**config.mk**
```make
export PLATFORM = asap7
export DESIGN_NAME = regbank_dump_flat
export DESIGN_NICKNAME = d
export VERILOG_FILES = /design/src/rtl/regbank_dump_if.sv /design/src/rtl/regbank_dump.sv /design/src/flat_wrapper.sv
export SDC_FILE = /design/constraint.sdc
export NUM_CORES = 1
export LEC_CHECK = 0
export ABC_CLOCK_PERIOD_IN_PS = 320
export BUFFER_PORTS_ARGS = -buffer_cell BUFx2_ASAP7_75t_R
export CORE_AREA = 1.5 1.5 9.5 9.7
export CORNER = TC
export CTS_BUF_LIST = BUFx16f_ASAP7_75t_R
export DETAILED_ROUTE_END_ITERATION = 8
export DIE_AREA = 0 0 11 11.2
export PLACE_DENSITY = 0.8
export SLEW_MARGIN = 20
export SYNTH_ARGS = -nofsm -noshare
export SYNTH_HDL_FRONTEND = slang
export SYNTH_SLANG_ARGS = --single-unit
```
**constraint.sdc**
```tcl
# times in ps, capacitances in fF
create_clock -name clk_in -period 320 [get_ports clk_in]
set_clock_uncertainty 5 [all_clocks]
set_input_delay 16 -clock clk_in [delete_from_list [all_inputs] [get_ports clk_in]]
set_output_delay 16 -clock clk_in [all_outputs]
set_load 5 [all_outputs]
```
**src/rtl/regbank_dump_if.sv**
```systemverilog
// Dump stream between regbank_dump (master) and its trace sink (slave).
// REGBANK_DUMP_CKSUM_EN adds the checksum-beat flag.
`ifndef DATA_WIDTH
`define DATA_WIDTH 32
`endif

interface regbank_dump_if #(
    parameter int unsigned DATA_WIDTH = `DATA_WIDTH
);
    logic                  dump_valid_out;
    logic                  dump_ready_in;
    logic [DATA_WIDTH-1:0] dump_data_out;
    logic [4:0]            dump_index_out;
    logic                  dump_last_out;
`ifdef REGBANK_DUMP_CKSUM_EN
    logic                  dump_is_cksum_out;
`endif

    modport master (
`ifdef REGBANK_DUMP_CKSUM_EN
        output dump_is_cksum_out,
`endif
        output dump_valid_out,
        output dump_data_out,
        output dump_index_out,
        output dump_last_out,
        input  dump_ready_in
    );

    modport slave (
`ifdef REGBANK_DUMP_CKSUM_EN
        input  dump_is_cksum_out,
`endif
        input  dump_valid_out,
        input  dump_data_out,
        input  dump_index_out,
        input  dump_last_out,
        output dump_ready_in
    );
endinterface

```
**src/rtl/regbank_dump.sv**
```systemverilog
// Walks register indices FIRST_REG..LAST_REG on the bank read port and streams each word out.
// REGBANK_DUMP_CKSUM_EN appends a final XOR-checksum beat.
`ifndef DATA_WIDTH
`define DATA_WIDTH 32
`endif

module regbank_dump #(
    parameter int unsigned DATA_WIDTH = `DATA_WIDTH,
    parameter int unsigned FIRST_REG  = 0,
    parameter int unsigned LAST_REG   = 31
) (
    input  logic                  clk_in,
    input  logic                  rst_n,
    input  logic                  start_in,
    output logic [4:0]            rd_addr_out,
    input  logic [DATA_WIDTH-1:0] rd_data_in,
    output logic                  busy_out,
    output logic                  done_out,
    regbank_dump_if.master        dump
);
    localparam logic [4:0] FirstIdx = 5'(FIRST_REG);
    localparam logic [4:0] LastIdx  = 5'(LAST_REG);

    typedef enum logic [1:0] {
        StIdle,
        StFetch,
        StSend,
        StCksum
    } state_e;

    state_e                r_state, w_state;
    logic [4:0]            r_rd_addr, w_rd_addr;
    logic                  r_busy, w_busy;
    logic                  r_done, w_done;
    logic                  r_valid, w_valid;
    logic [DATA_WIDTH-1:0] r_data, w_data;
    logic [4:0]            r_index, w_index;
    logic                  r_last, w_last;
`ifdef REGBANK_DUMP_CKSUM_EN
    logic [DATA_WIDTH-1:0] r_cksum, w_cksum;
    logic                  r_is_cksum, w_is_cksum;
`endif

    always_ff @(posedge clk_in or negedge rst_n) begin
        if (!rst_n) begin
            r_state    <= StIdle;
            r_rd_addr  <= '0;
            r_busy     <= 1'b0;
            r_done     <= 1'b0;
            r_valid    <= 1'b0;
            r_data     <= '0;
            r_index    <= '0;
            r_last     <= 1'b0;
`ifdef REGBANK_DUMP_CKSUM_EN
            r_cksum    <= '0;
            r_is_cksum <= 1'b0;
`endif
        end else begin
            r_state    <= w_state;
            r_rd_addr  <= w_rd_addr;
            r_busy     <= w_busy;
            r_done     <= w_done;
            r_valid    <= w_valid;
            r_data     <= w_data;
            r_index    <= w_index;
            r_last     <= w_last;
`ifdef REGBANK_DUMP_CKSUM_EN
            r_cksum    <= w_cksum;
            r_is_cksum <= w_is_cksum;
`endif
        end
    end

    always_comb begin
        w_state   = r_state;
        w_rd_addr = r_rd_addr;
        w_busy    = r_busy;
        w_done    = 1'b0;
        w_valid   = r_valid;
        w_data    = r_data;
        w_index   = r_index;
        w_last    = r_last;
`ifdef REGBANK_DUMP_CKSUM_EN
        w_cksum    = r_cksum;
        w_is_cksum = r_is_cksum;
`endif

        unique case (r_state)
            StIdle: begin
                if (start_in) begin
                    w_rd_addr = FirstIdx;
                    w_busy    = 1'b1;
                    w_state   = StFetch;
`ifdef REGBANK_DUMP_CKSUM_EN
                    w_cksum   = '0;
`endif
                end
            end

            StFetch: begin
                w_data  = rd_data_in;
                w_index = r_rd_addr;
                w_valid = 1'b1;
                w_state = StSend;
`ifdef REGBANK_DUMP_CKSUM_EN
                // Last flag belongs to the checksum beat only.
                w_last     = 1'b0;
                w_is_cksum = 1'b0;
                w_cksum    = r_cksum ^ rd_data_in;
`else
                w_last  = (r_rd_addr == LastIdx);
`endif
            end

            StSend: begin
                if (r_valid && dump.dump_ready_in) begin
                    w_valid = 1'b0;
                    if (r_index != LastIdx) begin
                        w_rd_addr = r_rd_addr + 5'd1;
                        w_state   = StFetch;
                    end else begin
`ifdef REGBANK_DUMP_CKSUM_EN
                        if (r_is_cksum) begin
                            w_busy  = 1'b0;
                            w_done  = 1'b1;
                            w_state = StIdle;
                        end else begin
                            w_state = StCksum;
                        end
`else
                        w_busy  = 1'b0;
                        w_done  = 1'b1;
                        w_state = StIdle;
`endif
                    end
                end
            end

            StCksum: begin
`ifdef REGBANK_DUMP_CKSUM_EN
                w_data     = r_cksum;
                w_index    = LastIdx;
                w_last     = 1'b1;
                w_is_cksum = 1'b1;
                w_valid    = 1'b1;
                w_state    = StSend;
`else
                w_state    = StIdle;
`endif
            end

            default: w_state = StIdle;
        endcase
    end

    assign rd_addr_out         = r_rd_addr;
    assign busy_out            = r_busy;
    assign done_out            = r_done;
    assign dump.dump_valid_out = r_valid;
    assign dump.dump_data_out  = r_data;
    assign dump.dump_index_out = r_index;
    assign dump.dump_last_out  = r_last;
`ifdef REGBANK_DUMP_CKSUM_EN
    assign dump.dump_is_cksum_out = r_is_cksum;
`endif
endmodule

```
**src/flat_wrapper.sv**
```systemverilog
// flat-port wrapper written by rule: the top's interface ports become plain ports
module regbank_dump_flat 
#(
    parameter int unsigned DATA_WIDTH = `DATA_WIDTH,
    parameter int unsigned FIRST_REG  = 0,
    parameter int unsigned LAST_REG   = 31
)
  (clk_in, rst_n, start_in, rd_addr_out, rd_data_in, busy_out, done_out, dump_dump_valid_out, dump_dump_data_out, dump_dump_index_out, dump_dump_last_out, dump_dump_ready_in);
  regbank_dump_if #(.DATA_WIDTH(DATA_WIDTH)) dump_i ();
  input  logic clk_in;
  input  logic rst_n;
  input  logic start_in;
  output logic [4:0] rd_addr_out;
  input  logic [DATA_WIDTH-1:0] rd_data_in;
  output logic busy_out;
  output logic done_out;
  output wire logic [$bits(dump_i.dump_valid_out)-1:0] dump_dump_valid_out;
  output wire logic [$bits(dump_i.dump_data_out)-1:0] dump_dump_data_out;
  output wire logic [$bits(dump_i.dump_index_out)-1:0] dump_dump_index_out;
  output wire logic [$bits(dump_i.dump_last_out)-1:0] dump_dump_last_out;
  input wire logic [$bits(dump_i.dump_ready_in)-1:0] dump_dump_ready_in;
  assign dump_dump_valid_out = dump_i.dump_valid_out;
  assign dump_dump_data_out = dump_i.dump_data_out;
  assign dump_dump_index_out = dump_i.dump_index_out;
  assign dump_dump_last_out = dump_i.dump_last_out;
  assign dump_i.dump_ready_in = dump_dump_ready_in;
  regbank_dump #(.DATA_WIDTH(DATA_WIDTH), .FIRST_REG(FIRST_REG), .LAST_REG(LAST_REG)) u_core (.clk_in(clk_in), .rst_n(rst_n), .start_in(start_in), .rd_addr_out(rd_addr_out), .rd_data_in(rd_data_in), .busy_out(busy_out), .done_out(done_out), .dump(dump_i));
endmodule
```
==> results.json, run 1 <==
{
  "vias": 2597,
  "max_freq_mhz": 3770,
  "setup_ws_ps": 54.7,
  "synth_area_um2": 32.4,
  "grt_max_degree": 49,
  "tightest_slew_ps": 220,
  "m2_length_um": 269,
  "r2r_end": "u_core.rd_addr_out[1]",
  "rsz0062_at_grt": "false",
  "wirelength_um": 725,
  "drv_slew": 0,
  "cts_max_level": 2,
  "start_util_pct": 52.1,
  "multi_input_area_um2": 10.9,
  "dieWidth_um": 11,
  "synth.largest_area_cell": "DFFASRHQNx1",
  "min_to": "u_core.r_state[1]",
  "status": "finished clean",
  "path_cells": "INVx1 > AND4x2 > OA21x2 > AO32x1",
  "irDropWorstVdd_uv": 6860,
  "dr_wl_m3_um": 322,
  "clock_sinks": 48,
  "crit_arrival_ps": 283,
  "diodes": 0,
  "gp_congestion": 0.524,
  "worstRegToRegCells": 4,
  "io_pins": 82,
  "p_total_mw": 1.05,
  "grt_pass1_vias": 2354,
  "max_stage_delay_ps": 92,
  "detail-route-antenna-nets": 0,
  "fin_nets": 392,
  "period_share_pct": 82.9,
  "power_density_mw_per_mm2": 24200,
  "grt_pass1_wl_um": 1140,
  "maxCapViolations": 0,
  "pwr-share-clk_pct": 16.9,
  "drc": 0,
  "clock_path_buffers": 2,
  "ys.warnings.count": 1,
  "p_leak_nw": 28.7,
  "drive_gt1_share_pct": 31.1,
  "cts-root-buf": "BUFx16f",
  "hpwl_um": 539,
  "p_comb_share_pct": 52.4,
  "dp_worst_setup_slack_ps": 55.6,
  "fin_cells": 415,
  "yosysTopAreaCellShare_pct": 56.2,
  "required_ps": 338,
  "hold_depth": 3,
  "dr.pass1.iters": 2,
  "fin_util_pct": 69.7,
  "finalSetupViolCount": 0,
  "syn_inst": 229,
  "swShare_pct": 42.0,
  "tns_ps": 0,
  "fillCellCount": 348,
  "cts_hold_buf": 0,
  "synth-seq-area-share_pct": 56.2,
  "ys_ff_latch": 48,
  "drtIter0Drc": 87,
  "relSlewSlack_pct": 31.3,
  "seqCellArea_um2": 18.2,
  "cts_tree": "built",
  "hold_path_class": "in2reg",
  "wl_m4_um": 94,
  "avgSynthCellArea_um2": 0.141,
  "min_from": "dump_dump_ready_in",
  "p_int_uw": 607,
  "die-area_um2": 123,
  "grt_usage_pct": 7.14,
  "placed_cells": 407,
  "p_seq_share_pct": 30.7,
  "via_per_inst": 6.26,
  "r2r_slack_ps": 55,
  "hold_violations": 0,
  "grt-ovfl-total": 0,
  "clk_latency_ps": 41,
  "cts_buffers": 5,
  "worstPathMaxFanout": 10,
  "p_switching_uw": 440,
  "ys_types": 22,
  "r2r-start": "u_core.r_state[1]",
  "cp-start-kind": "flip-flop",
  "crit_slowest_cell": "DFFASRHQNx1",
  "routedWlPerCell_um": 1.75,
  "crit_type": "reg2reg",
  "syn2layout_area_growth_pct": 33.7,
  "post-cts-setup-buffer-count": 0,
  "die_h_um": 11.2,
  "cp-end-kind": "flip-flop",
  "path_clk_slew_ps": 13,
  "core_area_um2": 62.2,
  "ctsResizeCount": 0,
  "io_buffers": 81,
  "rows": 29,
  "layout_min_cycle_time_ps": 265,
  "synthTopCellsByArea": "DFFASRHQNx1 56%, AND3x1 9.5%, AO21x1 8.9%"
}
==> synthesized netlist by cell type, drive strengths merged <==
cell / count
AND3: 35
OAI21: 1
OA31: 1
AO32: 2
AOI22: 2
AO21: 33
DFFASRHQN: 48
NAND2: 5
OR3: 9
OA211: 2
BUF: 14
OR2: 1
OR4: 6
OA21: 8
AO22: 1
AND4: 1
TIEHI: 1
OR5: 2
NOR2: 3
AND2: 4
INV: 50
==> power by group through the flow <==
stage,clock network [mW],logic [mW],registers [mW]
6_report,0.177,0.549,0.322
4_1_cts,0.178,0.552,0.322
2_1_floorplan,0,0.430,0.318
5_1_grt,0.184,0.573,0.326
3_3_place_gp,0,0.545,0.323
3_5_place_dp,0,0.550,0.324
==> cell usage in the layout, fill, tap and decap left out, drive strengths merged <==
master	synthesis	final
AND2	4	4
AND3	35	35
AND4	1	1
AO21	33	33
AO22	1	1
AO32	2	2
AOI22	2	2
BUF	14	92
DFFASRHQN	48	48
INV	50	53
NAND2	5	5
NOR2	3	3
OA21	8	8
OA211	2	2
OA31	1	1
OAI21	1	1
OR2	1	1
OR3	9	9
OR4	6	6
OR5	2	2
TIEHI	1	48
==> flip-flops by register name, indices dropped and copies added (netlist names) <==
register	count
u_core.dump.dump_data_out	32
u_core.done_out	1
u_core.r_state	2
u_core.dump.dump_index_out	5
u_core.dump.dump_last_out	1
u_core.busy_out	1
u_core.dump.dump_valid_out	1
u_core.rd_addr_out	5
==> how the worst max path moves through the flow <==
stage | to | slack [ps] | start
final | u_core.rd_addr_out[1] | 55 | u_core.r_state[1]
after CTS | u_core.rd_addr_out[1] | 56 | u_core.r_state[1]
after global routing | u_core.rd_addr_out[1] | 50 | u_core.r_state[1]
after detailed placement | u_core.rd_addr_out[1] | 56 | u_core.r_state[1]
after global placement | u_core.rd_addr_out[1] | 63 | u_core.r_state[1]
after floorplan | u_core.rd_addr_out[3] | 69 | u_core.dump.dump_valid_out
==> cell type report <==
cell class | count | area share, %
Sequential cell | 48 | 42.0
Multi-Input combinational cell | 116 | 25.1
Timing Repair Buffer | 87 | 15.0
Inverter | 50 | 5.05
Tie cell | 48 | 4.85
Tap cell | 58 | 3.90
Clock buffer | 5 | 3.70
Clock inverter | 3 | 0.404
==> logic make-up after synthesis <==
logic type,count (synthesis),synth area share (%)
buffers and inverters,64,10.1
flip-flops,48,56.2
AO/OA/AOI/OAI,50,15.2
other,1,0.135
AND/OR/NAND/NOR,66,18.4
==> metrics by stage <==
step / cell area, um^2 / hold WS (ps)
finish: 43.3 / 1.61
floorplan: 34.5 / -10.2
CTS: 43.3 / 1.66
global route: 43.3 / 1.40
global placement: 41.5 / 46.4
detailed placement: 41.5 / 46.0
==> worst max-delay path, delay by kind of cell (launching register included) <==
kind            cells  cell delay, ps
buf+inv             1              43
flops               1              92
compound gates      2              57
simple gates        1              49
==> metal layers <==
layer / global-route usage, % / vias up / part of all wire (%)
M7: 0 / - / 0
M3: 13.3 / 228 / 44
M1: - / 951 / -
M2: 16.3 / 1374 / 37
M6: 0 / 0 / 0
M4: 2.91 / 44 / 13
M5: 2.58 / 0 / 5.4
Note: power is estimated with default switching activity, not from simulation.
==> run 2, diff against run 1 <==
- ABC_CLOCK_PERIOD_IN_PS: 320 -> 253
- clock period: 320 -> 253 ps (I/O delays scaled with it)
==> run 2 against run 1 <==
- power up 27%
- final cell count up 0.72%
- sequential power up 25%
- non-clock buffer count up 4
- via count down 1.7%
- register-to-register slack worse by 43 ps
- sequential share of layout area down 0.25 points
- combinational power up 28%
- first-iteration DRC count up 3.4%
- critical path depth up 1
- critical endpoint is now u_core.dump.dump_data_out[8]
- cell area up 0.61%
- global-route usage down 0.066 points
==> results.json, run 2 (synthesis results as in run 1) <==
{
  "status": "finished clean",
  "rsz0062_at_grt": "false",
  "m2_length_um": 281,
  "vias": 2554,
  "final_common_cell": "BUFx2",
  "routedWlPerCell_um": 1.69,
  "detail-route-antenna-nets": 0,
  "die_h_um": 11.2,
  "dr.pass1.iters": 3,
  "cts_max_level": 2,
  "required_ps": 269,
  "clk_latency_ps": 41,
  "hold_violations": 0,
  "period_share_pct": 95.5,
  "core_area_um2": 62.2,
  "cp-end-kind": "flip-flop",
  "gp_congestion": 0.518,
  "start_util_pct": 52.1,
  "dieWidth_um": 11,
  "maxCapViolations": 0,
  "path_clk_slew_ps": 12,
  "worstPathMaxFanout": 20,
  "fillCellCount": 354,
  "rows": 29,
  "largest_reg_flops": 32,
  "tightest_slew_ps": 218,
  "layout_min_cycle_time_ps": 242,
  "cp-start-kind": "flip-flop",
  "cts-root-buf": "BUFx16f",
  "io_pins": 82,
  "grt-ovfl-total": 0,
  "drv_slew": 0,
  "cts_buffers": 5,
  "irDropWorstVdd_uv": 6800,
  "worstRegToRegCells": 5,
  "dr_wl_m3_um": 316,
  "layout_common_cells": "82 x BUFx2, 51 x INVx1, 48 x DFFASRHQNx1, 48 x TIEHIx1, 35 x AND3x1",
  "timing.hold.ws_ps": 0.678,
  "via_per_inst": 6.11,
  "syn2layout_area_growth_pct": 34.5,
  "p_total_mw": 1.33,
  "grt_usage_pct": 7.07,
  "finalSetupViolCount": 0,
  "drive_gt1_share_pct": 31.7,
  "final_area_um2": 43.6,
  "grt_max_degree": 49,
  "crit_arrival_ps": 257,
  "drc": 0,
  "cts_tree": "built",
  "hold_path_class": "in2reg",
  "grt_pass1_vias": 2330,
  "io_buffers": 81,
  "p_leak_nw": 29.0,
  "dpl_cell_area_um2": 41.8,
  "diodes": 0,
  "max_freq_mhz": 4140,
  "power_density_mw_per_mm2": 30400,
  "hpwl_um": 543,
  "grt_pass1_wl_um": 1150,
  "hold_depth": 3,
  "relSlewSlack_pct": 31.9,
  "crit_type": "reg2reg",
  "die-area_um2": 123,
  "fin_nets": 396,
  "ctsResizeCount": 0,
  "drtIter0Drc": 90,
  "tns_ps": 0,
  "clock_sinks": 48,
  "wirelength_um": 708,
  "clock_path_buffers": 2,
  "wl_m4_um": 73
}
==> run 2: metrics by stage <==
stage	setup WS, ps	instances	util (%)
after detailed placement	14.4	410	67.3
after floorplan	2.11	276	-
after CTS	13.2	418	70.1
after global placement	17.0	410	67.3
final	11.5	418	70.1
after global routing	2.78	418	70.1
==> run 2: repair_timing <==
item                                    CTS  global route
endpoints found under the setup margin    0             0
hold buffers                              1             0
setup buffers                             0             0
endpoints found under the hold margin     1             0
==> run 2: critical path: stages (launching register included) <==
cell         delay [ps]
DFFASRHQNx1          59
BUFx3                29
BUFx3                34
NAND2x1              31
BUFx3                36
AO21x1               24
==> run 2: cell type report <==
| type | instances | area (um^2) | area share, % |
|---|---|---|---|
| sequential | 48 | 18.2 | 41.8 |
| clock inverter | 2 | 0.102 | 0.234 |
| tie | 48 | 2.10 | 4.82 |
| inverter | 50 | 2.19 | 5.02 |
| clock buffer | 5 | 1.60 | 3.68 |
| multi-input combinational | 116 | 10.9 | 25.0 |
| timing repair buffer | 91 | 6.82 | 15.7 |
| tap | 58 | 1.69 | 3.88 |
==> run 2: final timing paths <==
kind / start / endpoint / slack [ps]
worst min-delay path: rd_data_in[18] / u_core.dump.dump_data_out[18] / 0.7
worst min register to register: u_core.dump.dump_last_out / u_core.dump.dump_last_out / 51
worst max-delay path: u_core.r_state[1] / u_core.dump.dump_data_out[8] / 11
max in group asynchronous: rst_n / u_core.dump.dump_data_out[26] / 188
min in group asynchronous: rst_n / u_core.dump.dump_data_out[21] / 1
worst max register to register: u_core.r_state[1] / u_core.dump.dump_data_out[8] / 11
==> run 2: report_power, final <==
| group | leakage, nW | internal, mW | switching, mW |
|---|---|---|---|
| combinational | 18.3 | 0.277 | 0.428 |
| sequential | 8.06 | 0.359 | 0.0430 |
| clock | 2.63 | 0.138 | 0.0801 |
| total | 29.0 | 0.774 | 0.551 |
==> run 2: routing by layer <==
layer | vias up | share of wire [%] | GRT usage [%]
M4 | 42 | 10 | 2.52
M7 | - | 0 | 0
M1 | 958 | - | -
M2 | 1372 | 40 | 16.9
M3 | 182 | 45 | 13.1
M5 | 0 | 5.1 | 2.21
M6 | 0 | 0 | 0
==> run 3, diff against run 2 <==
- GPL_TIMING_DRIVEN: default -> 0
==> run 3 against run 2 <==
- first-iteration DRC count up 17%
- utilization up 0.63 points
- critical path type unchanged
- clock power up 2%
- wire length down 1.1%
==> results.json, run 3 (synthesis results as in run 1) <==
{
  "swShare_pct": 41.7,
  "cpMostUsedCell": "BUFx2",
  "path_clk_slew_ps": 13,
  "grt_usage_pct": 6.95,
  "maxCapViolations": 0,
  "layout_min_cycle_time_ps": 247,
  "fin_nets": 402,
  "power_density_mw_per_mm2": 30500,
  "via_per_inst": 6.06,
  "layout_common_cells": "94 x BUFx2, 50 x INVx1, 48 x DFFASRHQNx1, 48 x TIEHIx1, 35 x AND3x1",
  "final_common_cell": "BUFx2",
  "grt_pass1_vias": 2308,
  "tightest_slew_ps": 211,
  "wirelength_um": 700,
  "clock_sinks": 48,
  "p_int_uw": 781,
  "syn2layout_area_growth_pct": 35.7,
  "relSlewSlack_pct": 34.2,
  "die-area_um2": 123,
  "io_pins": 82,
  "detail-route-antenna-nets": 0,
  "timing.hold.ws_ps": 0.822,
  "gp_congestion": 0.514,
  "io_buffers": 81,
  "status": "finished clean",
  "max_stage_delay_ps": 72,
  "rows": 29,
  "max_freq_mhz": 4050,
  "start_util_pct": 52.1,
  "cts_max_level": 2,
  "path_cells": "INVx1 > BUFx2 > BUFx2 > AND3x1 > AO21x1",
  "core_area_um2": 62.2,
  "pwr-share-clk_pct": 16.6,
  "routedWlPerCell_um": 1.65,
  "vias": 2570,
  "grt_max_degree": 49,
  "p_comb_share_pct": 53.2,
  "grt-ovfl-total": 0,
  "drv_slew": 0,
  "drtIter0Drc": 105,
  "drive_gt1_share_pct": 33.1,
  "p_seq_share_pct": 30.2,
  "diodes": 0,
  "required_ps": 269,
  "cts_buffers": 5,
  "finalSetupViolCount": 0,
  "largest_reg_flops": 32,
  "crit_type": "reg2reg",
  "dieWidth_um": 11,
  "period_share_pct": 97.5,
  "path_buf_inv": 3,
  "irDropWorstVdd_uv": 7440,
  "cts_tree": "built",
  "cp-start-kind": "flip-flop",
  "cp-end-kind": "flip-flop",
  "hold_path_class": "in2reg",
  "grt_pass1_wl_um": 1120,
  "fin_cells": 424,
  "cts-root-buf": "BUFx16f",
  "p_leak_nw": 29.3,
  "p_switching_uw": 558,
  "dr.pass1.iters": 4,
  "clock_path_buffers": 2,
  "hold_violations": 0,
  "die_h_um": 11.2,
  "crit_family": "buffers and inverters",
  "hpwl_um": 535,
  "drc": 0,
  "worstPathMaxFanout": 10,
  "crit_arrival_ps": 263,
  "placed_cells": 415,
  "crit_slowest_cell": "DFFASRHQNx1",
  "clk_latency_ps": 41
}
run 3: changes by cell type in the layout (fill, tap and decap cells not counted):
cell   change
BUFx2     +12
BUFx3      -6
INVx3      +2
INVx1      -1
INVx2      -1
run 3: area by class of cell:
type                    count  area (um^2)
well taps                  58         1.69
clock inverters             2        0.146
tie cells                  48         2.10
fillers                   345         18.2
plain buffers              14         1.11
clock buffers               5         1.60
repair buffers             83         6.07
inverters                  50         2.19
flip-flops and latches     48         18.2
multi-input cells         116         10.9
run 3: tightest hold or removal path: stages:
cell and delay (ps):
BUFx2 15, AND3x1 15, AO21x1 17
run 3: final timing paths:
check,end,depth (start not counted),slack [ps],from
worst max-delay path,u_core.dump.dump_data_out[28],5,6,u_core.r_state[0]
worst min-delay path,u_core.dump.dump_data_out[15],3,0.8,rd_data_in[15]
worst max register to register,u_core.dump.dump_data_out[28],5,6,u_core.r_state[0]
worst min register to register,u_core.dump.dump_last_out,1,51,u_core.dump.dump_last_out
max in group asynchronous,u_core.dump.dump_data_out[15],1,193,rst_n
min in group asynchronous,u_core.dump.dump_data_out[31],1,4,rst_n
run 3: power groups by stage:
stage               logic, mW  registers (mW)  clock network (mW)
detailed placement      0.710           0.408                   0
global placement        0.705           0.406                   0
finish                  0.713           0.404               0.223
floorplan               0.544           0.402                   0
CTS                     0.713           0.404               0.225
global route            0.744           0.409               0.232
run 3: timing repair:
action,in CTS,in global routing
hold endpoints to repair,1,0
hold buffers,1,0
setup buffers,0,1
gates resized for setup,0,1
setup endpoints to repair,0,21
run 3: layer usage:
layer	share of wire (%)	routed length (um)	track usage [%]
M5	5.1	36	2.38
M2	38	264	16.0
M7	0	0	0
M4	13	89	3.07
M3	44	309	12.7
M6	0	0	0
run 3: stage by stage:
stage | power, mW | area, um^2 | TNS, ps | util (%) | setup slack [ps]
2_1_floorplan | 0.946 | 34.5 | 0 | - | 2.11
3_3_place_gp | 1.11 | 42.0 | 0 | 67.7 | 0.393
3_5_place_dp | 1.12 | 42.0 | 0 | 67.7 | 1.56
4_1_cts | 1.34 | 43.9 | 0 | 70.6 | 5.50
5_1_grt | 1.38 | 44.0 | -0.291 | 70.7 | -0.184
6_report | 1.34 | 44.0 | 0 | 70.7 | 6.20
